<file path="src/rtl/panel_programmer.sv">
// rtl/panel_programmer.sv - front-panel RAM programmer with synchronised, debounced controls
//
// pp_debounce: 2-flop synchroniser followed by a stable-count debouncer.
//   clk, rst      : system clock, synchronous active-high reset
//   din           : raw asynchronous input
//   level_q       : registered debounced level
//   level_d       : next debounced level (value level_q takes at the coming edge)
//
// panel_programmer: halts the CPU and lets an operator load an address and
// write switch data into RAM through push buttons.
//   clk, rst                 : system clock, synchronous active-high reset
//   prog_mode                : raw switch, 1 requests program mode
//   load_addr_btn, write_btn : raw push buttons
//   auto_inc                 : post-increment address after each write
//   addr_sw, data_sw         : address / data switches
//   ram_addr, ram_wdata      : registered RAM address and write data
//   ram_we                   : single-cycle write strobe
//   cpu_hold                 : 1 while the panel owns the RAM
//   wrap_flag                : sticky, auto-increment wrapped to zero

module pp_debounce #(
    parameter int CYCLES = 16
) (
    input  logic clk,
    input  logic rst,
    input  logic din,
    output logic level_q,
    output logic level_d
);
    localparam int CW = $clog2(CYCLES);

    logic          sync1_q, sync2_q;
    logic [CW-1:0] cnt_q, cnt_d;

    always_comb begin
        cnt_d   = '0;
        level_d = level_q;
        if (sync2_q != level_q) begin
            // Flip on the CYCLES-th consecutive differing sample.
            if (cnt_q == CW'(CYCLES - 1)) begin
                level_d = sync2_q;
            end else begin
                cnt_d = cnt_q + 1'b1;
            end
        end
    end

    always_ff @(posedge clk) begin
        if (rst) begin
            sync1_q <= 1'b0;
            sync2_q <= 1'b0;
            cnt_q   <= '0;
            level_q <= 1'b0;
        end else begin
            sync1_q <= din;
            sync2_q <= sync1_q;
            cnt_q   <= cnt_d;
            level_q <= level_d;
        end
    end
endmodule

module panel_programmer #(
    parameter int ADDR_WIDTH      = 4,
    parameter int DATA_WIDTH      = 8,
    parameter int DEBOUNCE_CYCLES = 16
) (
    input  logic                  clk,
    input  logic                  rst,
    input  logic                  prog_mode,
    input  logic                  load_addr_btn,
    input  logic                  write_btn,
    input  logic                  auto_inc,
    input  logic [ADDR_WIDTH-1:0] addr_sw,
    input  logic [DATA_WIDTH-1:0] data_sw,
    output logic [ADDR_WIDTH-1:0] ram_addr,
    output logic [DATA_WIDTH-1:0] ram_wdata,
    output logic                  ram_we,
    output logic                  cpu_hold,
    output logic                  wrap_flag
);
    typedef enum logic [1:0] {
        ST_RUN   = 2'd0,
        ST_HOLD  = 2'd1,
        ST_READY = 2'd2,
        ST_WRITE = 2'd3
    } state_t;

    state_t                state_q, state_d;
    logic [ADDR_WIDTH-1:0] addr_q, addr_d;
    logic [DATA_WIDTH-1:0] wdata_q, wdata_d;
    logic                  wrap_q, wrap_d;

    logic prog_lvl_q, prog_lvl_d;
    logic load_lvl_q, load_lvl_d;
    logic wr_lvl_q, wr_lvl_d;
    logic load_ev, write_ev;

    pp_debounce #(.CYCLES(DEBOUNCE_CYCLES)) u_db_prog (
        .clk(clk), .rst(rst), .din(prog_mode),
        .level_q(prog_lvl_q), .level_d(prog_lvl_d)
    );
    pp_debounce #(.CYCLES(DEBOUNCE_CYCLES)) u_db_load (
        .clk(clk), .rst(rst), .din(load_addr_btn),
        .level_q(load_lvl_q), .level_d(load_lvl_d)
    );
    pp_debounce #(.CYCLES(DEBOUNCE_CYCLES)) u_db_write (
        .clk(clk), .rst(rst), .din(write_btn),
        .level_q(wr_lvl_q), .level_d(wr_lvl_d)
    );

    // The FSM acts on the debounced value being committed at this edge, so a
    // state change lands on the same edge the debounced level changes.
    assign load_ev  = load_lvl_d & ~load_lvl_q;
    assign write_ev = wr_lvl_d & ~wr_lvl_q;

    always_comb begin
        state_d = state_q;
        addr_d  = addr_q;
        wdata_d = wdata_q;
        wrap_d  = wrap_q;
        case (state_q)
            ST_RUN: begin
                if (prog_lvl_d) begin
                    state_d = ST_HOLD;
                    wrap_d  = 1'b0;
                end
            end
            ST_HOLD: begin
                state_d = ST_READY;
            end
            ST_READY: begin
                // Leaving program mode wins; any same-cycle event is dropped.
                if (!prog_lvl_d) begin
                    state_d = ST_RUN;
                end else if (write_ev) begin
                    if (load_ev) begin
                        addr_d = addr_sw;
                    end
                    wdata_d = data_sw;
                    state_d = ST_WRITE;
                end else if (load_ev) begin
                    addr_d = addr_sw;
                end
            end
            ST_WRITE: begin
                state_d = ST_READY;
                if (auto_inc) begin
                    addr_d = addr_q + 1'b1;
                    if (&addr_q) begin
                        wrap_d = 1'b1;
                    end
                end
            end
            default: state_d = ST_RUN;
        endcase
    end

    always_ff @(posedge clk) begin
        if (rst) begin
            state_q <= ST_RUN;
            addr_q  <= '0;
            wdata_q <= '0;
            wrap_q  <= 1'b0;
        end else begin
            state_q <= state_d;
            addr_q  <= addr_d;
            wdata_q <= wdata_d;
            wrap_q  <= wrap_d;
        end
    end

    assign ram_addr  = addr_q;
    assign ram_wdata = wdata_q;
    assign wrap_flag = wrap_q;
    assign ram_we    = (state_q == ST_WRITE);
    assign cpu_hold  = (state_q != ST_RUN);
endmodule

</file>
<file path="config.mk">
export PLATFORM = asap7
export DESIGN_NAME = panel_programmer
export DESIGN_NICKNAME = d
export VERILOG_FILES = /design/src/rtl/panel_programmer.sv
export SDC_FILE = /design/constraint.sdc
export NUM_CORES = 1
export LEC_CHECK = 0
export BUFFER_PORTS_ARGS = -buffer_cell BUFx4_ASAP7_75t_R
export CORE_ASPECT_RATIO = 1.75
export CORE_MARGIN = 1
export CORE_UTILIZATION = 45
export CORNER = BC
export DETAILED_ROUTE_END_ITERATION = 12
export PLACE_DENSITY = 0.79
export SYNTH_ARGS = -nofsm -noshare
export SYNTH_HDL_FRONTEND = slang
export SYNTH_SLANG_ARGS = --single-unit
</file>
<file path="constraint.sdc">
# times in ps, capacitances in fF
create_clock -name clk -period 191 [get_ports clk]
set_input_delay 9.55 -clock clk [delete_from_list [all_inputs] [get_ports clk]]
set_output_delay 9.55 -clock clk [all_outputs]
set_load 2 [all_outputs]
</file>
# After elaboration in Yosys (flattened, before gate mapping)
# Index checks and enable logic that the tools add are counted.
# classes
add_sub_neg	4
n_eq_ne	15
muxes	18
bitwise	7
n_reduce_logical	13
# op_table
operator	count
adder 4 x 1 -> 4 bit (second input constant)	4
equality test 4 bit (second input constant)	3
two-way mux 4 bit	3
AND reduction 4 bit	3
two-way mux 1 bit	9
OR reduction 3 bit	3
inequality test 2 bit (second input constant)	4
one-hot mux 4 bit (2 select lines)	1
two-way mux 2 bit	3
one-hot mux 2 bit (3 select lines)	1
nonzero test 2 bit	3
NOT 1 bit	5
equality test 2 bit (second input constant)	2
inequality test 1 bit	3
inequality test 3 bit (second input constant)	1
AND reduction 3 bit	1
AND 1 bit	2
equality test 2 x 1 -> 1 bit (second input constant)	1
logical NOT 2 bit	1
inequality test 2 x 1 -> 1 bit (second input constant)	1
one-hot mux 1 bit (2 select lines)	1
AND reduction 2 bit	1
OR reduction 2 bit	1
# totals
ff_bits	36
in_bits	18
wordCells	73

# Longest topological paths before layout
# Gate-level depths: netlist of run 1.
# logic_depth
word_depth	7
ltp_mapped	7

# Hierarchy
# Synthesis of run 1 repeated with hierarchy kept, for this count alone.
# hier_totals
cells_unflattened	174
hier_area_um2	22.876
# modules_own_cells
module	n_inst	cells_each	area_per_inst_um2	seq_area_each_um2
panel_programmer	1	96	11.460	4.374
pp_debounce	3	26	3.805	2.041

# Worst setup path before layout of run 1
# No wires, ideal clock.
# synth_timing
kind	reg-to-reg
startpoint	register u_db_write.cnt_q[0]
endpoint	register wdata_q[1], in the netlist ram_wdata[1]
setup_ps	15.2
t_arrival_ps	198.2
setup_slack_ps	-22.4
path_stages_with_launch	8
period_less_slack_ps	213.4
cell_sequence	DFFHQNx1 > OR4x2 > OR4x1 > OR4x1 > BUFx6f > BUFx12f > NAND2x1 > OA211x2
# synth_via
elab_chain_len	5
# synth_lines
item	line	rtl
start, declared	33	logic [CW-1:0] cnt_q, cnt_d;
start signal, assigned	57	cnt_q <= cnt_d;
equality test 4 bit	40	if (cnt_q == CW'(CYCLES - 1)) begin
two-way mux 1 bit	40	
two-way mux 1 bit	38	if (sync2_q != level_q) begin
AND 1 bit	115	assign write_ev = wr_lvl_d & ~wr_lvl_q;
AND reduction 3 bit (no source line)	--	
end signal, assigned	168	wdata_q <= wdata_d;
end, declared	91	logic [DATA_WIDTH-1:0] wdata_q, wdata_d;
# No other way between the ends.
# A chain may end at the register's enable or synchronous reset.

# Worst setup path in the final report of run 1
# layout_timing
startpoint	register u_db_load.cnt_q[2]
endpoint	register addr_q[1], in the netlist ram_addr[1]
# layout_via
elab_chain_len	6
# layout_lines
item	line	rtl
start, declared	33	
start signal, assigned	57	
equality test 4 bit	40	
two-way mux 1 bit	40	
two-way mux 1 bit	38	
AND 1 bit	114	assign load_ev = load_lvl_d & ~load_lvl_q;
inequality test 2 bit (no source line)	--	
AND reduction 4 bit (no source line)	--	
end signal, assigned	167	addr_q <= addr_d;
end, declared	90	logic [ADDR_WIDTH-1:0] addr_q, addr_d;
# No other way between the ends.

==> flow_metrics.tcl, run 1 <==
set metrics [dict create \
    critPathLaunch "u_db_load.cnt_q[2]" \
    synthCells 166 \
    viasPerCell 5.292 \
    ys_dominant_reg_cell "DFFHQNx1" \
    synth.avg_cell_area_um2 0.1354 \
    finalHoldViolCount 0 \
    yosysSeqAreaShare_pct 46.69 \
    min_path_cells 3 \
    use_m4_pct 3.238 \
    crit_arrival_ps 217 \
    clkTransAtPathRegs_ps 23 \
    status "finished, final reports clean" \
    cts_tree "done" \
    worstHoldStart "addr_sw[3]" \
    cp-end-kind "register" \
    cts_inserted_buffers 5 \
    start_util_pct 46.28 \
    crit_path_max_fanout 4 \
    cap_viol_max_count 0 \
    cts_root_buf "BUFx2" \
    grt_pass1_vias 1548 \
    rsz0062_at_grt "true" \
    synth.area.top_cells "DFFHQNx1, OA211x2, NAND2x1, AND3x1, INVx1" \
    io_pins 33 \
    dr.first_iter.drc_count 18 \
    period_share_pct 97.77 \
    power_frac_clock_pct 34.0 \
    antenna_cells 0 \
    grt_max_degree 17 \
    clock_sinks 36 \
    min_path_type "in2reg" \
    setup_viol 0 \
    ctsHtreeMaxLevel 2 \
    dieHeight_um 11.35 \
    power_frac_seq_pct 58.2 \
    worstReg2RegStart "u_db_load.cnt_q[2]" \
    die_w_um 7.343 \
    worstMarginPinSlew_ps 40.87 \
    required_ps 221 \
    clk_latency_ps 38 \
    design_area_um2 30.55 \
    ys_warn_count 1 \
    synth_most_common_cell "DFFHQNx1" \
    switching_share_pct 21.31 \
    p_leak_nw 19.89 \
    totalWireLength_um 386 \
    final_nets 251 \
    synth_area_leader_cell "DFFHQNx1" \
    r2r_cells 5 \
    grtUsageTotal_pct 6.157 \
    routabilityCongestion 0.5214 \
    async_flop_share_pct 0 \
    grtUsagem3_pct 12.96 \
    via_count 1593 \
    syn_area_um2 22.48 \
    crit_path_start_kind "register" \
    period_needed_ps 186.7 \
    dr.pass1.iters 2 \
    power_density_nw_per_um2 16080 \
    synth_cell_types 26 \
    die_area_um2 83.34 \
    relSlewSlack_pct 87.23 \
    internal-power_uw 386.4 \
    layout-drive-gt1-share_pct 45.06 \
    core_area_um2 48.58 \
    netlist.area_leader.share_pct 46.69 \
    clock_skew_ps 3.297 \
    drc 0 \
    io_buffer_count 32 \
    p_total_uw 491.0 \
    grt_overflow 0 \
    vdd_drop_max_mv 9.161 \
    clock_path_buffers 2 \
    finalMaxSlewViolations 0 \
    cts_resized 0 \
    syn2layout_area_growth_pct 35.86 \
    max_clock_freq_mhz 5355 \
    synth_fp_nets 184 \
    pre_cts_ws_ps 2.765 \
    num_rows 34 \
    antenna_left 0 \
    finalSetupTns_ps 0 \
    synth_seq_cells 36 \
    layout_setup_ws_ps 4.264 \
    cts_setup_buffers 0 \
    hpwl_um 284.7 \
    combPwrFrac_pct 7.8 \
    wl_per_cell_um 1.282 \
    hold_slack_ps 5.690 \
    placed_area_um2 28.64 \
    setup.worst_path.class "reg2reg" \
    use_m2_pct 11.43 \
    synth_common_cells "DFFHQNx1, INVx1, NAND2x1, AND3x1, OA211x2" \
    grt-busiest-layer "M3" \
    grt_pass1_wl_um 639 \
    switchingPower_uw 104.6 \
]
==> path summary, 6_finish.rpt <==
path | end | slack [ps]
max | ram_addr[1] | 4
min | ram_addr[3] | 6
max reg2reg | ram_addr[1] | 4
min reg2reg | u_db_prog.sync2_q | 33
==> state kept, by name, summed over array words and instances, names as in the netlist, 2 cells and up <==
signal            count
ram_wdata             8
ram_addr              4
u_db_load.cnt_q       4
u_db_prog.cnt_q       4
u_db_write.cnt_q      4
state_q               2
==> cells by family (layout without fill, tap and decap cells) <==
kind of cell	count (synthesis)	after routing	synth area share (%)
XOR/XNOR	6	6	4.280
AND/OR/NAND/NOR	68	68	27.63
flip-flops	36	36	46.69
buffers and inverters	30	97	7.782
AO/OA/AOI/OAI	26	26	13.62
==> cells in the final DEF, fill, tap and decap left out, drive strengths merged <==
cell,synthesis,layout
DFFHQN,36,36
AOI21,1,1
NOR2,8,8
OR4,8,8
NAND2,17,17
NOR3,1,1
AO22,1,1
AO33,2,2
AND5,1,1
OR5,1,1
OA211,13,13
OAI21,3,3
INV,24,24
BUF,6,73
XOR2,6,6
OA21,1,1
AO32,1,1
OR2,2,2
AND2,7,7
OR3,10,10
AO21,3,3
AND3,13,13
AOI211,1,1
==> area by class of cell <==
type / instances / area, um^2
Multi-Input combinational cell: 100 / 10.24
Clock buffer: 7 / 0.6707
Sequential cell: 36 / 10.50
Inverter: 24 / 1.050
Tap cell: 68 / 1.983
Fill cell: 250 / 18.04
Timing Repair Buffer: 66 / 6.109
==> stage by stage <==
step	util, %	instances
after floorplan	-	166
after global placement	58.94	277
after detailed placement	58.94	277
after CTS	62.88	301
after global routing	62.88	301
final	62.88	301
==> critical path: stages, from the launching register on <==
cell and delay [ps]:
DFFHQNx1 46, OR4x1 32, OR3x1 25, OR5x1 34, NAND2x1 17, AO33x2 24
==> power groups by stage <==
stage                     sequential, mW  clock (mW)  combinational [mW]
final                              0.286       0.167              0.0383
after global routing               0.286       0.178              0.0399
after CTS                          0.286       0.169              0.0384
after detailed placement           0.298           0              0.0306
after global placement             0.298           0              0.0306
after floorplan                    0.298           0              0.0136
==> metal layers <==
metal	vias to the layer above	wire length [um]
M2	815	137
M1	695	-
M7	-	0
M6	0	0
M3	75	197
M4	8	42
M5	0	9
==> timing repair <==
item	4_1_cts	5_1_grt
hold endpoints to repair	18	0
endpoints found under the setup margin	0	2
hold buffers	17	0
Note: power is estimated with default switching activity, not from simulation.
==> inputs of run 2 (changes only) <==
--- a/config.mk
+++ b/config.mk
@@ -12,6 +12,7 @@
 export CORNER = BC
 export DETAILED_ROUTE_END_ITERATION = 12
 export PLACE_DENSITY = 0.79
+export SETUP_SLACK_MARGIN = 15.0
 export SYNTH_ARGS = -nofsm -noshare
 export SYNTH_HDL_FRONTEND = slang
 export SYNTH_SLANG_ARGS = --single-unit
==> run 2 against run 1 <==
  * Hold slack worse by 1.9 ps
  * Via count up 4.7%
  * Power up 11%
  * Sequential share of layout area down 1.0 points
  * Register-to-register slack better by 2 ps
  * Count of clock-buffer cells in the layout up 1
  * Clock skew up 0.39 ps
  * Critical path type unchanged
  * Largest cell class unchanged
==> flow_metrics.tcl, run 2 (synthesis results as in run 1) <==
set metrics [dict create \
    status "finished, final reports clean" \
    hpwl_um 287.6 \
    cts_root_buf "BUFx2" \
    clock_skew_ps 3.685 \
    power_density_nw_per_um2 17280 \
    dr.first_iter.drc_count 42 \
    internal-power_uw 432.4 \
    core_area_um2 48.58 \
    clk_latency_ps 39 \
    drc 0 \
    period_needed_ps 184.6 \
    die_area_um2 83.34 \
    clock_sinks 36 \
    via_count 1668 \
    switchingPower_uw 111.7 \
    dr.pass1.iters 2 \
    design_area_um2 31.48 \
    io_pins 33 \
    layout_commonest_cell "DFFHQNx1" \
    required_ps 222 \
    ctsHtreeMaxLevel 2 \
    critPathLaunch "u_db_write.cnt_q[2]" \
    die_w_um 7.343 \
    grt_overflow 0 \
    syn2layout_area_growth_pct 40.02 \
    period_share_pct 96.66 \
    p_leak_nw 21.38 \
    rsz0062_at_grt "true" \
    grtUsageTotal_pct 6.272 \
    cap_viol_max_count 0 \
    relSlewSlack_pct 64.72 \
    wl_per_cell_um 1.327 \
    totalWireLength_um 410 \
    largest_reg_flops 8 \
    vdd_drop_max_mv 11.04 \
    power_frac_clock_pct 40.5 \
    clock_path_buffers 2 \
    grt_pass1_vias 1614 \
    max_clock_freq_mhz 5417 \
    combPwrFrac_pct 6.9 \
    layout-drive-gt1-share_pct 46.89 \
    grt_pass1_wl_um 661 \
    power_frac_seq_pct 52.6 \
    io_buffer_count 32 \
    routabilityCongestion 0.5092 \
    setup_viol 0 \
    antenna_cells 0 \
    final_cell_mix "DFFHQNx1, BUFx4, INVx1, BUFx2, BUFx3" \
    p_total_uw 544.1 \
    finalNonFillerCells 309 \
    num_rows 34 \
    clkTransAtPathRegs_ps 25 \
    placed_cells 277 \
    crit_path_max_fanout 16 \
    placed_area_um2 28.58 \
    r2r_slack_ps 6 \
    finalHoldViolCount 0 \
    start_util_pct 46.28 \
    crit_path_start_kind "register" \
    finalMaxSlewViolations 0 \
    cts_tree "done" \
    cts_inserted_buffers 5 \
    worstReg2RegStart "u_db_write.cnt_q[2]" \
    crit_arrival_ps 216 \
    viasPerCell 5.398 \
    grt_max_degree 26 \
    antenna_left 0 \
    cp-end-kind "register" \
    switching_share_pct 20.53 \
    hold_slack_ps 3.755 \
    worstHoldStart "addr_sw[3]" \
    min_path_type "in2reg" \
    final_nets 258 \
    dieHeight_um 11.35 \
    setup.worst_path.class "reg2reg" \
    worstMarginPinSlew_ps 112.9 \
]
[run 2: changes by cell type in the layout (fill, tap and decap cells not counted), sizes merged]
cell,delta
BUF,+8
[run 2: through the flow]
stage / TNS [ps] / setup WS [ps] / utilization [%]
finish: 0 / 6.381 / 64.80
global route: 0 / 1.584 / 64.80
CTS: 0 / 6.233 / 64.32
detailed placement: 0 / 1.144 / 58.82
global placement: 0 / 3.112 / 58.82
floorplan: -110.5 / -20.06 / -
[run 2: final timing paths]
check                           end  cells past startpoint
setup / recovery       ram_wdata[1]                      6
hold / removal          ram_addr[3]                      3
setup reg to reg       ram_wdata[1]                      6
hold reg to reg   u_db_prog.sync2_q                      1
[run 2: repair_timing]
| item | in CTS | in global routing |
|---|---|---|
| pin swaps | 3 | 1 |
| hold endpoints to repair | 18 | 0 |
| setup buffers | 5 | 2 |
| hold buffers | 17 | 0 |
| endpoints found under the setup margin | 12 | 12 |
| resized for setup | 0 | 1 |
[run 2: metal layers]
metal	up-vias	routed length [um]	track usage (%)
M6	0	0	0
M5	0	9	2.217
M3	56	219	14.09
M1	710	-	-
M7	-	0	0
M2	894	143	10.80
M4	8	37	3.185
[run 2: final cells by class]
class / count / area (um^2)
fillers: 236 / 17.10
flip-flops and latches: 36 / 10.50
inverters: 24 / 1.050
multi-input cells: 100 / 10.29
well taps: 68 / 1.983
repair buffers: 73 / 6.663
clock buffers: 8 / 0.9914
[run 2: critical path: stages (launching register included)]
cell      delay [ps]
DFFHQNx1          41
OR4x2             33
OR4x1             23
OR4x1             29
BUFx6f            19
NAND2x1            9
OA211x2           20
[run 2: power by group through the flow]
stage                     logic, mW  clock network (mW)  registers, mW
after floorplan              0.0136                   0          0.298
after global placement       0.0295                   0          0.298
after detailed placement     0.0296                   0          0.298
after CTS                    0.0374               0.223          0.286
after global routing         0.0390               0.231          0.286
final                        0.0377               0.220          0.286
==> inputs of run 3 (changes only) <==
--- a/config.mk
+++ b/config.mk
@@ -5,13 +5,14 @@
 export SDC_FILE = /design/constraint.sdc
 export NUM_CORES = 1
 export LEC_CHECK = 0
+export ABC_AREA = 1
 export BUFFER_PORTS_ARGS = -buffer_cell BUFx4_ASAP7_75t_R
 export CORE_ASPECT_RATIO = 1.75
 export CORE_MARGIN = 1
 export CORE_UTILIZATION = 45
 export CORNER = BC
 export DETAILED_ROUTE_END_ITERATION = 12
-export PLACE_DENSITY = 0.79
+export PLACE_DENSITY = 0.78
 export SETUP_SLACK_MARGIN = 15.0
 export SYNTH_ARGS = -nofsm -noshare
 export SYNTH_HDL_FRONTEND = slang
==> run 3 against run 2 <==
  * Via count is 2.0% higher
  * Die area up 14%
  * Sequential power is essentially flat
  * Core utilization shrank 6.1 points
  * Fmax is 9.3% higher
  * Clock skew increased by 0.22 ps
  * Cell count increased by 7.8%
  * Synthesized area rose by 18%
  * Synthesized cell count up 23%
  * Wire length increased by 0.73%
  * Non-clock buffer count down 22
  * Cell area increased by 6.7%
  * Critical endpoint is now ram_wdata[3]
  * Largest power group unchanged
==> flow_metrics.tcl, run 3 <==
set metrics [dict create \
    yosysSeqAreaShare_pct 39.58 \
    ys_warn_count 1 \
    clock_path_buffers 2 \
    finalMaxSlewViolations 0 \
    die_w_um 7.803 \
    layout_commonest_cell "DFFHQNx1" \
    fillers 311 \
    cts_tree "done" \
    final_cell_mix "DFFHQNx1, INVx1, BUFx4, BUFx2, NOR2x1" \
    io_pins 33 \
    crit_arrival_ps 197 \
    dr.pass1.iters 3 \
    hpwl_um 338.1 \
    via_count 1702 \
    cp-end-kind "register" \
    die_area_um2 94.85 \
    crit_path_max_fanout 10 \
    clk_latency_ps 39 \
    synth_common_cells "DFFHQNx1, INVx1, NOR2x1, OAI21x1, NAND2x1" \
    synth_fp_nets 222 \
    ctsHtreeMaxLevel 2 \
    routabilityCongestion 0.5045 \
    pre_cts_ws_ps 26.09 \
    drc 0 \
    antenna_cells 0 \
    syn_area_um2 26.52 \
    crit_path_start_kind "register" \
    clock_skew_ps 3.905 \
    grt_max_degree 15 \
    finalNonFillerCells 333 \
    required_ps 219 \
    synth_seq_cells 36 \
    cts_root_buf "BUFx2" \
    netlist.area_leader.share_pct 39.58 \
    clkTransAtPathRegs_ps 26 \
    synth_cell_types 24 \
    synthCells 204 \
    totalWireLength_um 413 \
    synth.avg_cell_area_um2 0.1300 \
    grt_pass1_vias 1796 \
    grt_pass1_wl_um 723 \
    syn2layout_area_growth_pct 26.61 \
    postLayoutCoreUtil_pct 58.72 \
    vdd_drop_max_mv 8.403 \
    num_rows 37 \
    viasPerCell 5.111 \
    wl_m2_um 132 \
    antenna_left 0 \
    wl_per_cell_um 1.240 \
    worstMarginPinSlew_ps 44.52 \
    max_clock_freq_mhz 5921 \
    hold_slack_ps 3.201 \
    io_buffer_count 32 \
    r2r_slack_ps 22 \
    layout_setup_ws_ps 22.10 \
    synth_most_common_cell "DFFHQNx1" \
    grt_overflow 0 \
    placed_cells 309 \
    core_area_um2 57.18 \
    grtUsageTotal_pct 6.032 \
    min_path_type "in2reg" \
    ys_dominant_reg_cell "DFFHQNx1" \
    cap_viol_max_count 0 \
    period_needed_ps 168.9 \
    synth_area_leader_cell "DFFHQNx1" \
    synth.area.top_cells "DFFHQNx1, OAI21x1, NAND3x1, NOR2x1, AOI21x1" \
    power_density_nw_per_um2 14150 \
    dr.first_iter.drc_count 18 \
    routed-wl-m4_um 29 \
    finalSetupTns_ps 0 \
    finalHoldViolCount 0 \
    largest_reg_flops 8 \
    setup.worst_path.class "reg2reg" \
    async_flop_share_pct 0 \
    setup_viol 0 \
    relSlewSlack_pct 86.09 \
    dr_wl_m3_um 232 \
    rsz0062_at_grt "false" \
    start_util_pct 46.38 \
    cts_inserted_buffers 5 \
    status "finished, final reports clean" \
    period_share_pct 88.43 \
    final_nets 276 \
    top_layer "M5" \
    clock_sinks 36 \
    p_leak_nw 20.90 \
    layout-drive-gt1-share_pct 36.29 \
    dieHeight_um 12.16 \
]
run 3: cell count changes after synthesis, sizes merged, moves of 4 or more:
cell,change
OA211,-11
AND2,+8
AOI21,+12
NOR2,+18
XOR2,-4
INV,+15
AND3,-8
OAI21,+15
OR3,-10
NAND3,+12
OR4,-8
AO21,+6
run 3: routing by layer:
metal | global-route usage (%) | vias up
M5 | 2.811 | 0
M2 | 9.890 | 895
M3 | 13.27 | 45
M7 | 0 | -
M1 | - | 742
M4 | 3.368 | 20
M6 | 0 | 0
run 3: where the power goes:
part	internal (mW)	total (mW)	switching [mW]
combinational	0.0229	0.0378	0.0149
sequential	0.284	0.287	0.00264
clock	0.0531	0.150	0.0974
total	0.360	0.475	0.115
run 3: what timing repair did:
action,4_1_cts,5_1_grt
gates resized for setup,0,1
endpoints found under the setup margin,0,3
hold buffers,15,1
setup buffers,0,0
endpoints found under the hold margin,15,3
run 3: cell type report:
type | count | area (um^2) | share of cell area (%)
tap | 74 | 2.158 | 6.426
clock buffer | 7 | 0.5103 | 1.520
timing repair buffer | 51 | 4.753 | 14.16
sequential | 36 | 10.51 | 31.31
inverter | 39 | 2.012 | 5.992
multi-input combinational | 125 | 13.53 | 40.30
clock inverter | 1 | 0.1021 | 0.3040
run 3: path summary, 6_finish.rpt:
path,start,end,cells after the start
setup reg to reg,u_db_prog.cnt_q[0],ram_wdata[3],8
hold / removal,addr_sw[0],ram_addr[0],4
hold reg to reg,u_db_load.sync1_q,u_db_load.sync2_q,1
setup / recovery,u_db_prog.cnt_q[0],ram_wdata[3],8
run 3: cell families (layout without fill, tap and decap cells):
| logic type | count (synthesis) | count (layout) | share of synthesized area (%) |
|---|---|---|---|
| AOI/OAI and AO/OA | 46 | 46 | 19.30 |
| buffers and inverters | 43 | 98 | 9.401 |
| xor gates and xnor gates | 3 | 3 | 1.814 |
| DFF | 36 | 36 | 39.58 |
| and+or+nand+nor | 76 | 76 | 29.91 |
run 3: worst max-delay path, cell delays in order (launching register included):
cell      delay, ps
DFFHQNx1         50
NOR2x2           19
INVx5            10
OAI21x1          14
AOI21x1          10
BUFx6f           21
INVx11           10
OAI21x1           9
AOI21x1           9
run 3: per-stage QoR:
step / power (mW) / area (um^2)
after detailed placement: 0.3295 / 31.78
final: 0.4753 / 33.58
after floorplan: 0.3149 / 26.52
after global placement: 0.3293 / 31.78
after global routing: 0.4900 / 33.58
after CTS: 0.4780 / 33.49
